**config.mk**
```make
export PLATFORM = ihp-sg13g2
export DESIGN_NAME = chan_sel_mux
export DESIGN_NICKNAME = d
export VERILOG_FILES = /design/src/rtl/chan_sel_pkg.sv /design/src/rtl/chan_sel_mux_rr_pick.sv /design/src/rtl/chan_sel_mux.sv
export SDC_FILE = /design/constraint.sdc
export NUM_CORES = 1
export LEC_CHECK = 0
export ABC_AREA = 1
export BUFFER_PORTS_ARGS = -buffer_cell sg13g2_buf_2
export CORE_MARGIN = 20
export CORE_UTILIZATION = 46
export DETAILED_ROUTE_END_ITERATION = 16
export GPL_ROUTABILITY_DRIVEN = 0
export GPL_TIMING_DRIVEN = 1
export HOLD_SLACK_MARGIN = 0.1
export PLACE_DENSITY_LB_ADDON = 0.08
export SYNTH_ARGS = -nofsm -noshare
export SYNTH_HDL_FRONTEND = slang
export SYNTH_HIERARCHICAL = 1
export SYNTH_SLANG_ARGS = --single-unit
```
**constraint.sdc**
```tcl
create_clock -name clk -period 1.95 [get_ports clk]
set_input_delay 0.39 -clock clk [delete_from_list [all_inputs] [get_ports clk]]
set_output_delay 0.39 -clock clk [all_outputs]
set_load 0.01 [all_outputs]
```
**src/rtl/chan_sel_pkg.sv**
```systemverilog
// Shared encodings and constants for the channel-select multiplexer.
package chan_sel_pkg;

  typedef enum logic {
    MODE_FIXED = 1'b0,
    MODE_RR    = 1'b1
  } mode_e;

  localparam int unsigned CNT_W = 16;

endpackage

```
**src/rtl/chan_sel_mux_rr_pick.sv**
```systemverilog
// Round-robin picker: first asserted request at or above ptr, wrapping from N-1 to 0.
module rr_pick #(
  parameter int unsigned N  = 4,
  parameter int unsigned SW = $clog2(N)
) (
  input  logic [N-1:0]  req,
  input  logic [SW-1:0] ptr,
  output logic [N-1:0]  gnt,
  output logic [SW-1:0] idx,
  output logic          found
);

  logic [2*N-1:0] req2;
  logic [2*N-1:0] rot;
  int unsigned    pos;

  always_comb begin
    req2  = {req, req};
    // Doubling the vector lets a plain right shift implement the wrap-around search.
    rot   = req2 >> ptr;
    found = 1'b0;
    idx   = '0;
    gnt   = '0;
    pos   = 0;
    for (int unsigned i = 0; i < N; i++) begin
      if (!found && rot[i]) begin
        found = 1'b1;
        pos   = 32'(ptr) + i;
        if (pos >= N) pos = pos - N;
        idx   = SW'(pos);
      end
    end
    for (int unsigned j = 0; j < N; j++) begin
      gnt[j] = found && (SW'(j) == idx);
    end
  end

endmodule

```
**src/rtl/chan_sel_mux.sv**
```systemverilog
// N-channel select/arbitrate mux with a one-entry registered output stage.
// Optional CHAN_SEL_MUX_CNT_EN adds a saturating count of completed output handshakes.
module chan_sel_mux
  import chan_sel_pkg::*;
#(
  parameter int unsigned NCH   = 4,
  parameter int unsigned WIDTH = 8,
  parameter int unsigned SW    = $clog2(NCH)
) (
  input  logic                 clk,
  input  logic                 rst,
  input  logic [NCH*WIDTH-1:0] a,
  input  logic [NCH-1:0]       a_valid,
  output logic [NCH-1:0]       a_ready,
  input  logic                 mode,
  input  logic [SW-1:0]        s,
  output logic [WIDTH-1:0]     y,
  output logic                 y_valid,
  input  logic                 y_ready,
  output logic [SW-1:0]        y_ch
`ifdef CHAN_SEL_MUX_CNT_EN
  ,
  output logic [CNT_W-1:0]     xfer_cnt
`endif
);

  localparam logic [SW:0] NCH_L = (SW+1)'(NCH);

  logic             free;
  logic             grant;
  logic             is_rr;
  logic             cand_ok;
  logic             cand_valid;
  logic [SW-1:0]    cand;
  logic [SW-1:0]    rr_ptr;
  logic [SW-1:0]    rr_idx;
  logic             rr_found;
  logic [NCH-1:0]   rr_gnt;
  logic [WIDTH-1:0] gdata;

  rr_pick #(
    .N  (NCH),
    .SW (SW)
  ) u_rr_pick (
    .req   (a_valid),
    .ptr   (rr_ptr),
    .gnt   (rr_gnt),
    .idx   (rr_idx),
    .found (rr_found)
  );

  always_comb begin
    free       = ~y_valid | y_ready;
    is_rr      = (mode_e'(mode) == MODE_RR);
    cand       = '0;
    cand_ok    = 1'b0;
    cand_valid = 1'b0;
    gdata      = '0;
    if (is_rr) begin
      cand    = rr_idx;
      cand_ok = rr_found;
    end else begin
      cand    = s;
      cand_ok = ({1'b0, s} < NCH_L);
    end
    for (int unsigned i = 0; i < NCH; i++) begin
      if (SW'(i) == cand) begin
        cand_valid = a_valid[i];
        gdata      = a[i*WIDTH +: WIDTH];
      end
    end
    // Gating with rst keeps a_ready low for the whole reset pulse.
    grant = cand_ok & cand_valid & free & ~rst;
    a_ready = '0;
    for (int unsigned i = 0; i < NCH; i++) begin
      a_ready[i] = grant && (is_rr ? rr_gnt[i] : (SW'(i) == cand));
    end
  end

  always_ff @(posedge clk or posedge rst) begin
    if (rst) begin
      y       <= '0;
      y_ch    <= '0;
      y_valid <= 1'b0;
      rr_ptr  <= '0;
    end else begin
      if (grant) begin
        y       <= gdata;
        y_ch    <= cand;
        y_valid <= 1'b1;
      end else if (y_ready) begin
        y_valid <= 1'b0;
      end
      if (grant && is_rr) begin
        rr_ptr <= (cand == SW'(NCH-1)) ? '0 : cand + SW'(1);
      end
    end
  end

`ifdef CHAN_SEL_MUX_CNT_EN
  always_ff @(posedge clk or posedge rst) begin
    if (rst) begin
      xfer_cnt <= '0;
    end else if (y_valid && y_ready && (xfer_cnt != '1)) begin
      xfer_cnt <= xfer_cnt + CNT_W'(1);
    end
  end
`endif

endmodule

```
Word-level counts from Yosys, hierarchy flattened
Cells that the tools add are included.
{"block": "op_classes", "addsub": 8, "order_cmp": 4, "eq_ne": 7, "shift": 1, "mux": 29, "bitwise_logic": 6, "n_reduce_logical": 18}
{"operator": "8-bit two-way mux", "n": 4}
{"operator": "2-bit two-way mux", "n": 10}
{"operator": "1-bit two-way mux", "n": 15}
{"operator": "1-bit logical AND", "n": 12}
{"operator": "3-bit >= comparator, second input constant", "n": 3}
{"operator": "2-bit equality test, first input constant", "n": 4}
{"operator": "8-bit by 2-bit right shift with 4-bit output", "n": 1}
{"operator": "2-bit by 1-bit subtractor with 2-bit output, second input constant", "n": 4}
{"operator": "2-bit by 2-bit adder with 3-bit output, second input constant", "n": 2}
{"operator": "1-bit by 2-bit equality test with 1-bit output, first input constant", "n": 2}
{"operator": "2-bit logical NOT", "n": 2}
{"operator": "2-bit by 1-bit adder with 3-bit output, second input constant", "n": 1}
{"operator": "1-bit AND", "n": 3}
{"operator": "2-bit by 3-bit >= comparator with 1-bit output, second input constant", "n": 1}
{"operator": "1-bit logical NOT", "n": 3}
{"operator": "2-bit by 1-bit adder with 2-bit output, second input constant", "n": 1}
{"operator": "2-bit equality test, second input constant", "n": 1}
{"operator": "1-bit NOT", "n": 2}
{"operator": "2-bit nonzero test", "n": 1}
{"operator": "1-bit OR", "n": 1}
{"block": "word_totals", "regBits": 13, "input_bits": 42, "output_inout_bits": 15, "word_cells": 77}

Logic depth before layout (Yosys ltp)
Gate-level depths: netlist of run 1.
{"block": "depth", "depth_word": 21, "depth_mapped": 20, "mapped_depth_nobuf": 19}

Modules after synthesis
The synthesis of run 1 kept the hierarchy.
{"mod": "chan_sel_mux", "n_inst": 1, "cells_each": 129, "area_per_inst_um2": 1694.1, "seq_area_each_um2": 636.9}
{"mod": "rr_pick", "n_inst": 1, "cells_each": 61, "area_per_inst_um2": 593.3, "seq_area_each_um2": 0.0}

Worst setup path after synthesis of run 1
OpenSTA, ideal clock, no wires.
{"block": "synth_timing", "path_kind": "input -> output", "start": "input port a_valid[3]", "end": "output port a_ready[1]", "arrival_ns": 1.573, "required_time_ns": 1.560, "setup_slack_ns": -0.013, "cell_stages": 19, "n_path_buf": 1, "cell_sequence": "inv_1 -> nand2_1 -> nand2_2 -> nor2_2 -> nor2_1 -> nand3_1 -> nand2_2 -> inv_2 -> nand2_2 -> nand2_1 -> nand2_2 -> nor2_2 -> nand2_2 -> nand2_2 -> nor2_2 -> nor2b_2 -> buf_8 -> nand3_1 -> nand2_1"}
{"block": "synth_via", "elab_chain_len": 21, "word_cells_on_any_way": 32, "cone_classes": "eq/ne: 4; shift: 1; mux: 15; bitwise: 3; reduce/logical: 9"}
{"element": "start: declaration", "line": "chan_sel_mux.sv:13", "source": "input logic [NCH-1:0] a_valid,"}
{"element": "8-bit by 2-bit right shift with 4-bit output *", "line": "chan_sel_mux_rr_pick.sv:20", "source": "rot = req2 >> ptr;"}
{"element": "1-bit two-way mux", "line": "chan_sel_mux_rr_pick.sv:26", "source": "if (!found && rot[i]) begin"}
{"element": "1-bit logical NOT", "line": "chan_sel_mux_rr_pick.sv:26"}
{"element": "1-bit logical AND", "line": "chan_sel_mux_rr_pick.sv:26"}
{"element": "1-bit two-way mux", "line": "chan_sel_mux_rr_pick.sv:26"}
{"element": "1-bit logical NOT", "line": "chan_sel_mux_rr_pick.sv:26"}
{"element": "1-bit logical AND", "line": "chan_sel_mux_rr_pick.sv:26"}
{"element": "1-bit two-way mux", "line": "chan_sel_mux_rr_pick.sv:26"}
{"element": "1-bit logical NOT", "line": "chan_sel_mux_rr_pick.sv:26"}
{"element": "1-bit logical AND", "line": "chan_sel_mux_rr_pick.sv:26"}
{"element": "2-bit two-way mux *", "line": "chan_sel_mux_rr_pick.sv:26"}
{"element": "via rr_idx[1]", "line": "chan_sel_mux.sv:36", "source": "logic [SW-1:0] rr_idx;"}
{"element": "2-bit two-way mux", "line": "chan_sel_mux.sv:59", "source": "if (is_rr) begin"}
{"element": "2-bit logical NOT", "line": "chan_sel_mux.sv:67", "source": "if (SW'(i) == cand) begin"}
{"element": "1-bit two-way mux (4 in a row)", "line": "chan_sel_mux.sv:67"}
{"element": "1-bit AND (3 in a row)", "line": "chan_sel_mux.sv:73", "source": "grant = cand_ok & cand_valid & free & ~rst;"}
{"element": "1-bit logical AND *", "line": "chan_sel_mux.sv:76", "source": "a_ready[i] = grant && (is_rr ? rr_gnt[i] : (SW'(i) == cand));"}
{"element": "end: declaration", "line": "chan_sel_mux.sv:14", "source": "output logic [NCH-1:0] a_ready,"}
Mark *: on every way through the listed nets, which the timed path passes. The rest lies on a longest branch.

Worst setup path after layout of run 1
{"block": "layout_timing", "start": "register rr_ptr[0]", "end": "output port a_ready[2]"}
{"block": "layout_via", "elab_chain_len": 21, "word_cells_on_any_way": 47, "cone_classes": "add/sub: 7; order compare: 4; eq/ne: 4; shift: 1; mux: 19; bitwise: 3; reduce/logical: 9"}
{"element": "start: declaration", "line": "chan_sel_mux.sv:35", "source": "logic [SW-1:0] rr_ptr;"}
{"element": "start signal: assignment", "line": "chan_sel_mux.sv:95", "source": "rr_ptr <= (cand == SW'(NCH-1)) ? '0 : cand + SW'(1);"}
{"element": "parallel branches: the longest is 10 deep, another holds 2-bit by 1-bit adder with 3-bit output"}
{"element": "2-bit two-way mux *", "line": "chan_sel_mux_rr_pick.sv:26"}
{"element": "via rr_idx[0]", "line": "chan_sel_mux.sv:36"}
{"element": "2-bit two-way mux", "line": "chan_sel_mux.sv:59"}
{"element": "2-bit logical NOT", "line": "chan_sel_mux.sv:67"}
{"element": "1-bit two-way mux (4 in a row)", "line": "chan_sel_mux.sv:67"}
{"element": "1-bit AND (3 in a row)", "line": "chan_sel_mux.sv:73"}
{"element": "1-bit logical AND *", "line": "chan_sel_mux.sv:76"}
Mark *: on every way through the listed nets, which the timed path passes.

==> impl_metrics.py, run 1 <==
metrics = {
    "clocking": {
        "root_buffer": "buf_4",
        "cts_tree": "built",
        "clock-sinks": 13,
        "cts_buffers": 3,
        "clk_pin_slew_worst_paths_ns": 0.05,
        "htree_levels": 1,
        "clk_latency_ns": 0.18,
        "max-clock-path-buffers": 2,
    },
    "worst_setup_path": {
        "cp_slowest_stage_delay_ns": 0.20,
        "cp_common_cell": "nand2_2",
        "path_cells": "buf_8, nor2_2, inv_2, nand2_2, nand2_2, nor2_2, nand2_2, nand3_1, nand2_2, inv_4, nand2_2, nand2_2, nand3_1, nand2_2, inv_2, nand2_2, nand2_2, nor3_2, buf_2",
        "crit_path_max_fanout": 8,
        "crit_arrival_ns": 1.63,
        "slowest_stage": "dfrbpq_2",
        "rr_worst_depth": 22,
        "critical_path_class": "flip-flop to primary output",
        "crit_buf_inv": 5,
        "required_ns": 1.56,
        "end_kind": "primary output",
        "path_depth": 19,
        "start_kind": "flip-flop",
        "crit_family": "simple AND/OR/NAND/NOR gates",
    },
    "status": {
        "status": "finished with violations",
        "violations": "setup timing",
    },
    "timing": {
        "worst_pin_slew_ns": 0.2087,
        "drv_fanout": 0,
        "finalCritPeriodShare": 1.035,
        "slew_viol_final": 0,
        "finalHoldViolations": 0,
        "finalSetupViolations": 4,
        "max_clock_freq_mhz": 495.5,
        "finalWorstSetupSlack_ns": -0.06825,
        "fin_crit_ns": 2.018,
        "whs_ns": 0.3018,
        "setup-tns-final_ns": -0.2149,
        "rsz0062_at_grt": "yes",
        "worst_slew_margin_rel": 0.9168,
        "skew_ns": 0.001708,
    },
    "placement": {
        "dp_hpwl_mm": 4.798,
        "dp_slack_ns": -0.1470,
        "port_buffers": 56,
    },
    "flow_run": {
        "maxCapViolCount": 0,
    },
    "global_routing": {
        "grt_usage": 0.07259,
        "grt_pass1_vias": 1684,
        "grt_pass1_wl_mm": 9.928,
        "grt_max_degree": 9,
        "antenna_found_initial": 0,
        "globalRouteOverflowTotal": 0,
    },
    "pwr": {
        "powerDensity_nw_per_um2": 583.8,
        "power_uw": 1893,
        "cellLeakagePower_uw": 0.09553,
        "ir_worst_vdd_mv": 6.554,
    },
    "routing": {
        "antenna_left": 0,
        "drt-total-wl_mm": 6.044,
        "drc": 0,
        "vias_per_cell": 5.094,
        "num_vias": 1523,
        "wl_per_cell_um": 20.21,
        "dr.first_iter.drc_count": 100,
        "dr.pass1.iters": 4,
    },
    "cells_and_area": {
        "fillCellCount": 257,
        "multi_input_area_um2": 1477,
        "layout-drive-gt1-share": 0.4448,
        "area_growth_pct": 41.71,
        "num_antenna_cells": 0,
        "seq_area_um2": 640.5,
        "nets": 342,
        "utilization": 0.7200,
    },
    "yosys": {
        "synth_warnings": 4,
        "synth_seq_cells": 13,
        "synthTopCellsByArea": "dfrbpq_1 (28%), nand2_1 (11%), nand2_2 (9.5%), a22oi_1 (6.6%), nor2_1 (6.3%)",
        "synth_cell_type_count": 24,
        "synth_top_area_share": 0.2784,
        "syn_area_per_cell_um2": 12.04,
        "synthCells": 190,
        "yosysSeqAreaShare": 0.2784,
        "yosysTopAreaCell": "dfrbpq_1",
        "syn-num-nets": 232,
        "mappedNetlistArea_um2": 2288,
    },
    "floorplanning": {
        "rows": 17,
        "die_w_um": 110.5,
        "die_h_um": 110.5,
        "tap-cell-count": 0,
        "ios": 57,
        "die_area_um2": 12220,
        "initial_core_util": 0.5081,
        "core-area_um2": 4503,
    },
    "worst_hold_path": {
        "worstHoldPathCells": 2,
        "hold_class": "flip-flop to flip-flop",
    },
}
-- report_power, final --
group	total, uW	internal, uW	switching (uW)
Combinational	1180	524	658
Clock	114	58.3	56.2
Sequential	597	540	57.2
Total	1890	1120	771
-- worst reg2reg max path, delay by kind of cell (launching register included) --
kind	cells	stage delay (ns)
buffers and inverters	6	0.58
flip-flops	1	0.21
AND/OR/NAND/NOR	16	0.88
-- flip-flops by register name (all words and copies together), names as in the netlist --
signal / flops
y: 8
y_ch: 2
rr_ptr: 2
y_valid: 1
-- layer usage --
metal   routed length, um  track usage
Metal5                  5            0
Metal4                 77            0
Metal3               3074       0.1318
Metal2               2886       0.1616
-- worst paths after layout --
check | startpoint | endpoint | slack (ns)
max | rr_ptr[0] | a_ready[2] | -0.07
min | y_ch[1] | y_ch[1] | 0.30
max reg2reg | rr_ptr[0] | rr_ptr[0] | 0.15
min reg2reg | y_ch[1] | y_ch[1] | 0.30
max in group asynchronous | rst | y[7] | 1.05
min in group asynchronous | rst | y_ch[1] | 0.62
-- logic make-up after synthesis --
family,Yosys count,synth area share
xor+xnor,1,0.006346
buf+inv,25,0.1110
flops,13,0.2784
simple gates,121,0.4656
compound gates,30,0.1386
-- cells in the final DEF (no fill, tap or decap), drive strengths merged --
cell	count
a21o	1
a21oi	12
dfrbpq	13
nor3	2
nand3	13
nand2b	1
inv	22
nor2b	9
buf	112
o21ai	3
and2	8
nand4	1
nand2	54
xnor2	1
nor2	33
a22oi	14
-- per-stage QoR --
step | std cells | instance area (um2)
final | 299 | 3242
after detailed placement | 276 | 2976
after floorplan | 190 | 2317
after global routing | 299 | 3242
after CTS | 311 | 3295
after global placement | 276 | 2976
-- cell type report --
cell class	instances	share of cell area
multi-input cells	152	0.4555
repair buffers	109	0.2843
flip-flops and latches	13	0.1975
inverters	21	0.04757
clock buffers	3	0.01343
clock inverters	1	0.001679
-- cell usage after synthesis --
library cell	number
buf_16	1
nor2b_1	8
nand2b_1	1
nand2_2	20
inv_8	1
nor2b_2	1
nor2_2	13
a22oi_1	14
and2_1	8
nor3_1	2
a21o_1	1
a21oi_2	3
nand4_1	1
buf_8	3
nor2_1	20
nand2_1	34
nand3_1	13
inv_1	16
xnor2_1	1
dfrbpq_1	13
a21oi_1	9
o21ai_1	3
inv_2	3
inv_4	1
-- timing repair --
item,CTS,global route
resized for setup,12,12
setup buffers,31,2
hold buffers,0,0
setup endpoints to repair,4,15
cloned,0,0
pin swaps,18,14
Note: power is estimated with default switching activity, not from simulation.
==> run 2, diff against run 1 <==
--- a/config.mk
+++ b/config.mk
@@ -8,7 +8,7 @@
 export ABC_AREA = 1
 export BUFFER_PORTS_ARGS = -buffer_cell sg13g2_buf_2
 export CORE_MARGIN = 20
-export CORE_UTILIZATION = 46
+export CORE_UTILIZATION = 55
 export DETAILED_ROUTE_END_ITERATION = 16
 export GPL_ROUTABILITY_DRIVEN = 0
 export GPL_TIMING_DRIVEN = 1
==> constraint.sdc (replaced) <==
create_clock -name clk -period 2.5 [get_ports clk]
set_input_delay 0.5 -clock clk [delete_from_list [all_inputs] [get_ports clk]]
set_output_delay 0.5 -clock clk [all_outputs]
set_load 0.01 [all_outputs]
==> impl_metrics.py, run 2 (synthesis results as in run 1) <==
metrics = {
    "floorplanning": {
        "die_h_um": 104.5,
        "die_w_um": 104.5,
        "die_area_um2": 10920,
        "core-area_um2": 3890,
        "ios": 57,
        "tap-cell-count": 0,
        "rows": 16,
        "initial_core_util": 0.5882,
    },
    "cells_and_area": {
        "num_antenna_cells": 0,
        "nets": 303,
        "utilization": 0.7337,
        "layout-drive-gt1-share": 0.4154,
        "top_regs": "y x8, rr_ptr x2, y_ch x2",
        "design_area_um2": 2854,
        "final_cells": 260,
        "largest_register_ffs": 8,
        "regMostFlops": "y",
        "area_growth_pct": 24.74,
        "layout_commonest_cell": "buf_2",
        "layout_common_cells": "buf_2 (59), nand2_1 (30), nand2_2 (24)",
    },
    "timing": {
        "finalHoldViolations": 0,
        "fin_crit_ns": 2.377,
        "finalSetupViolations": 0,
        "drv_fanout": 0,
        "setup-tns-final_ns": 0,
        "finalCritPeriodShare": 0.9507,
        "worst_pin_slew_ns": 0.2842,
        "whs_ns": 0.3157,
        "max_clock_freq_mhz": 420.8,
        "skew_ns": 0.006499,
        "slew_viol_final": 0,
        "worst_slew_margin_rel": 0.8866,
    },
    "pwr": {
        "ir_worst_vdd_mv": 6.373,
        "power.switching_uw": 539.3,
        "p_comb_frac": 0.585,
        "clockPowerShare": 0.053,
        "switching_share": 0.4194,
        "intPower_uw": 746.4,
        "seq_power_share": 0.362,
        "powerDensity_nw_per_um2": 450.5,
        "cellLeakagePower_uw": 0.08273,
    },
    "clocking": {
        "root_buffer": "buf_2",
        "clk_latency_ns": 0.17,
        "clock-sinks": 13,
        "cts_buffers": 3,
        "max-clock-path-buffers": 2,
        "cts_tree": "built",
        "holdBufCountCts": 0,
        "htree_levels": 1,
        "clk_pin_slew_worst_paths_ns": 0.08,
    },
    "routing": {
        "drt-total-wl_mm": 5.693,
        "vias_per_cell": 5.577,
        "num_vias": 1450,
        "antenna_left": 0,
        "wl_per_cell_um": 21.90,
        "dr.first_iter.drc_count": 82,
        "dr.pass1.iters": 4,
        "drc": 0,
    },
    "placement": {
        "dp_hpwl_mm": 4.732,
        "detailed_place.area_um2": 2745,
        "placed_cells": 251,
        "port_buffers": 56,
    },
    "global_routing": {
        "antenna_found_initial": 0,
        "globalRouteOverflowTotal": 0,
        "grt_pass1_wl_mm": 8.812,
        "grt_max_degree": 9,
        "grt_pass1_vias": 1512,
        "grt_usage": 0.07146,
    },
    "worst_setup_path": {
        "critical_path_class": "input port to primary output",
        "end_kind": "primary output",
        "crit_path_max_fanout": 6,
        "required_ns": 2.00,
        "crit_arrival_ns": 1.88,
        "start_kind": "input port",
    },
    "worst_hold_path": {
        "hold_class": "flip-flop to flip-flop",
    },
    "flow_run": {
        "maxCapViolCount": 0,
    },
    "status": {
        "status": "complete, no violations",
    },
}
-- run 2: cell count changes in the layout (fill, tap and decap cells not counted), sizes merged --
cell | before | now
buf | 112 | 73
-- run 2: repair_timing --
action,CTS,global route
resized for setup,1,5
pin swaps,0,1
setup endpoints to repair,2,4
setup buffers,0,5
cloned,0,0
-- run 2: power by group through the flow --
| stage | sequential [uW] | combinational, uW | clock (uW) |
|---|---|---|---|
| 2_1_floorplan | 473 | 531 | 0 |
| 3_3_place_gp | 472 | 682 | 0 |
| 3_5_place_dp | 474 | 705 | 0 |
| 4_1_cts | 471 | 707 | 68.8 |
| 5_1_grt | 472 | 842 | 75.0 |
| 6_report | 466 | 752 | 68.0 |
-- run 2: worst paths after layout --
kind | start | end | slack (ns) | depth (start not counted)
max | a_valid[2] | a_ready[0] | 0.12 | 20
max in group asynchronous | rst | y[6] | 1.54 | 3
min | y_ch[0] | y_ch[0] | 0.32 | 2
max reg2reg | rr_ptr[0] | y[0] | 0.32 | 20
min reg2reg | y_ch[0] | y_ch[0] | 0.32 | 2
min in group asynchronous | rst | y[2] | 0.67 | 2
-- run 2: worst max-delay path, stage by stage --
cell	delay [ns]
buf_2	0.09
inv_1	0.05
nand2_2	0.03
nand2_2	0.07
nor2_2	0.07
nor2_1	0.05
nand2_1	0.04
nand3_1	0.10
nand2_2	0.08
inv_2	0.05
inv_1	0.05
nand2_1	0.06
nand2_2	0.09
nand2_2	0.09
nor2b_1	0.07
nor2_1	0.04
nand2_1	0.06
nand2_2	0.10
nor2_1	0.09
buf_2	0.10
-- run 2: through the flow --
| step | setup slack [ns] | total power (uW) |
|---|---|---|
| after floorplan | 0.3174 | 1004 |
| after global placement | 0.1410 | 1154 |
| after detailed placement | 0.05562 | 1179 |
| after CTS | 0.05272 | 1246 |
| after global routing | -0.01939 | 1389 |
| final | 0.1233 | 1286 |
-- run 2: final cells by class --
class,count,area [um2]
repair buffers,70,626.0
clock buffers,3,27.22
clock inverters,1,5.443
fillers,206,1036
multi-input cells,152,1419
inverters,21,137.9
flip-flops and latches,13,638.7
-- run 2: layer usage --
| metal | track usage | vias up | part of all wire | routed length [um] |
|---|---|---|---|---|
| Metal4 | 0 | 0 | 0.020 | 116 |
| Metal1 | - | 764 | - | - |
| Metal3 | 0.1256 | 30 | 0.50 | 2825 |
| Metal2 | 0.1650 | 656 | 0.48 | 2750 |
| Metal5 | 0 | - | 0 | 0 |
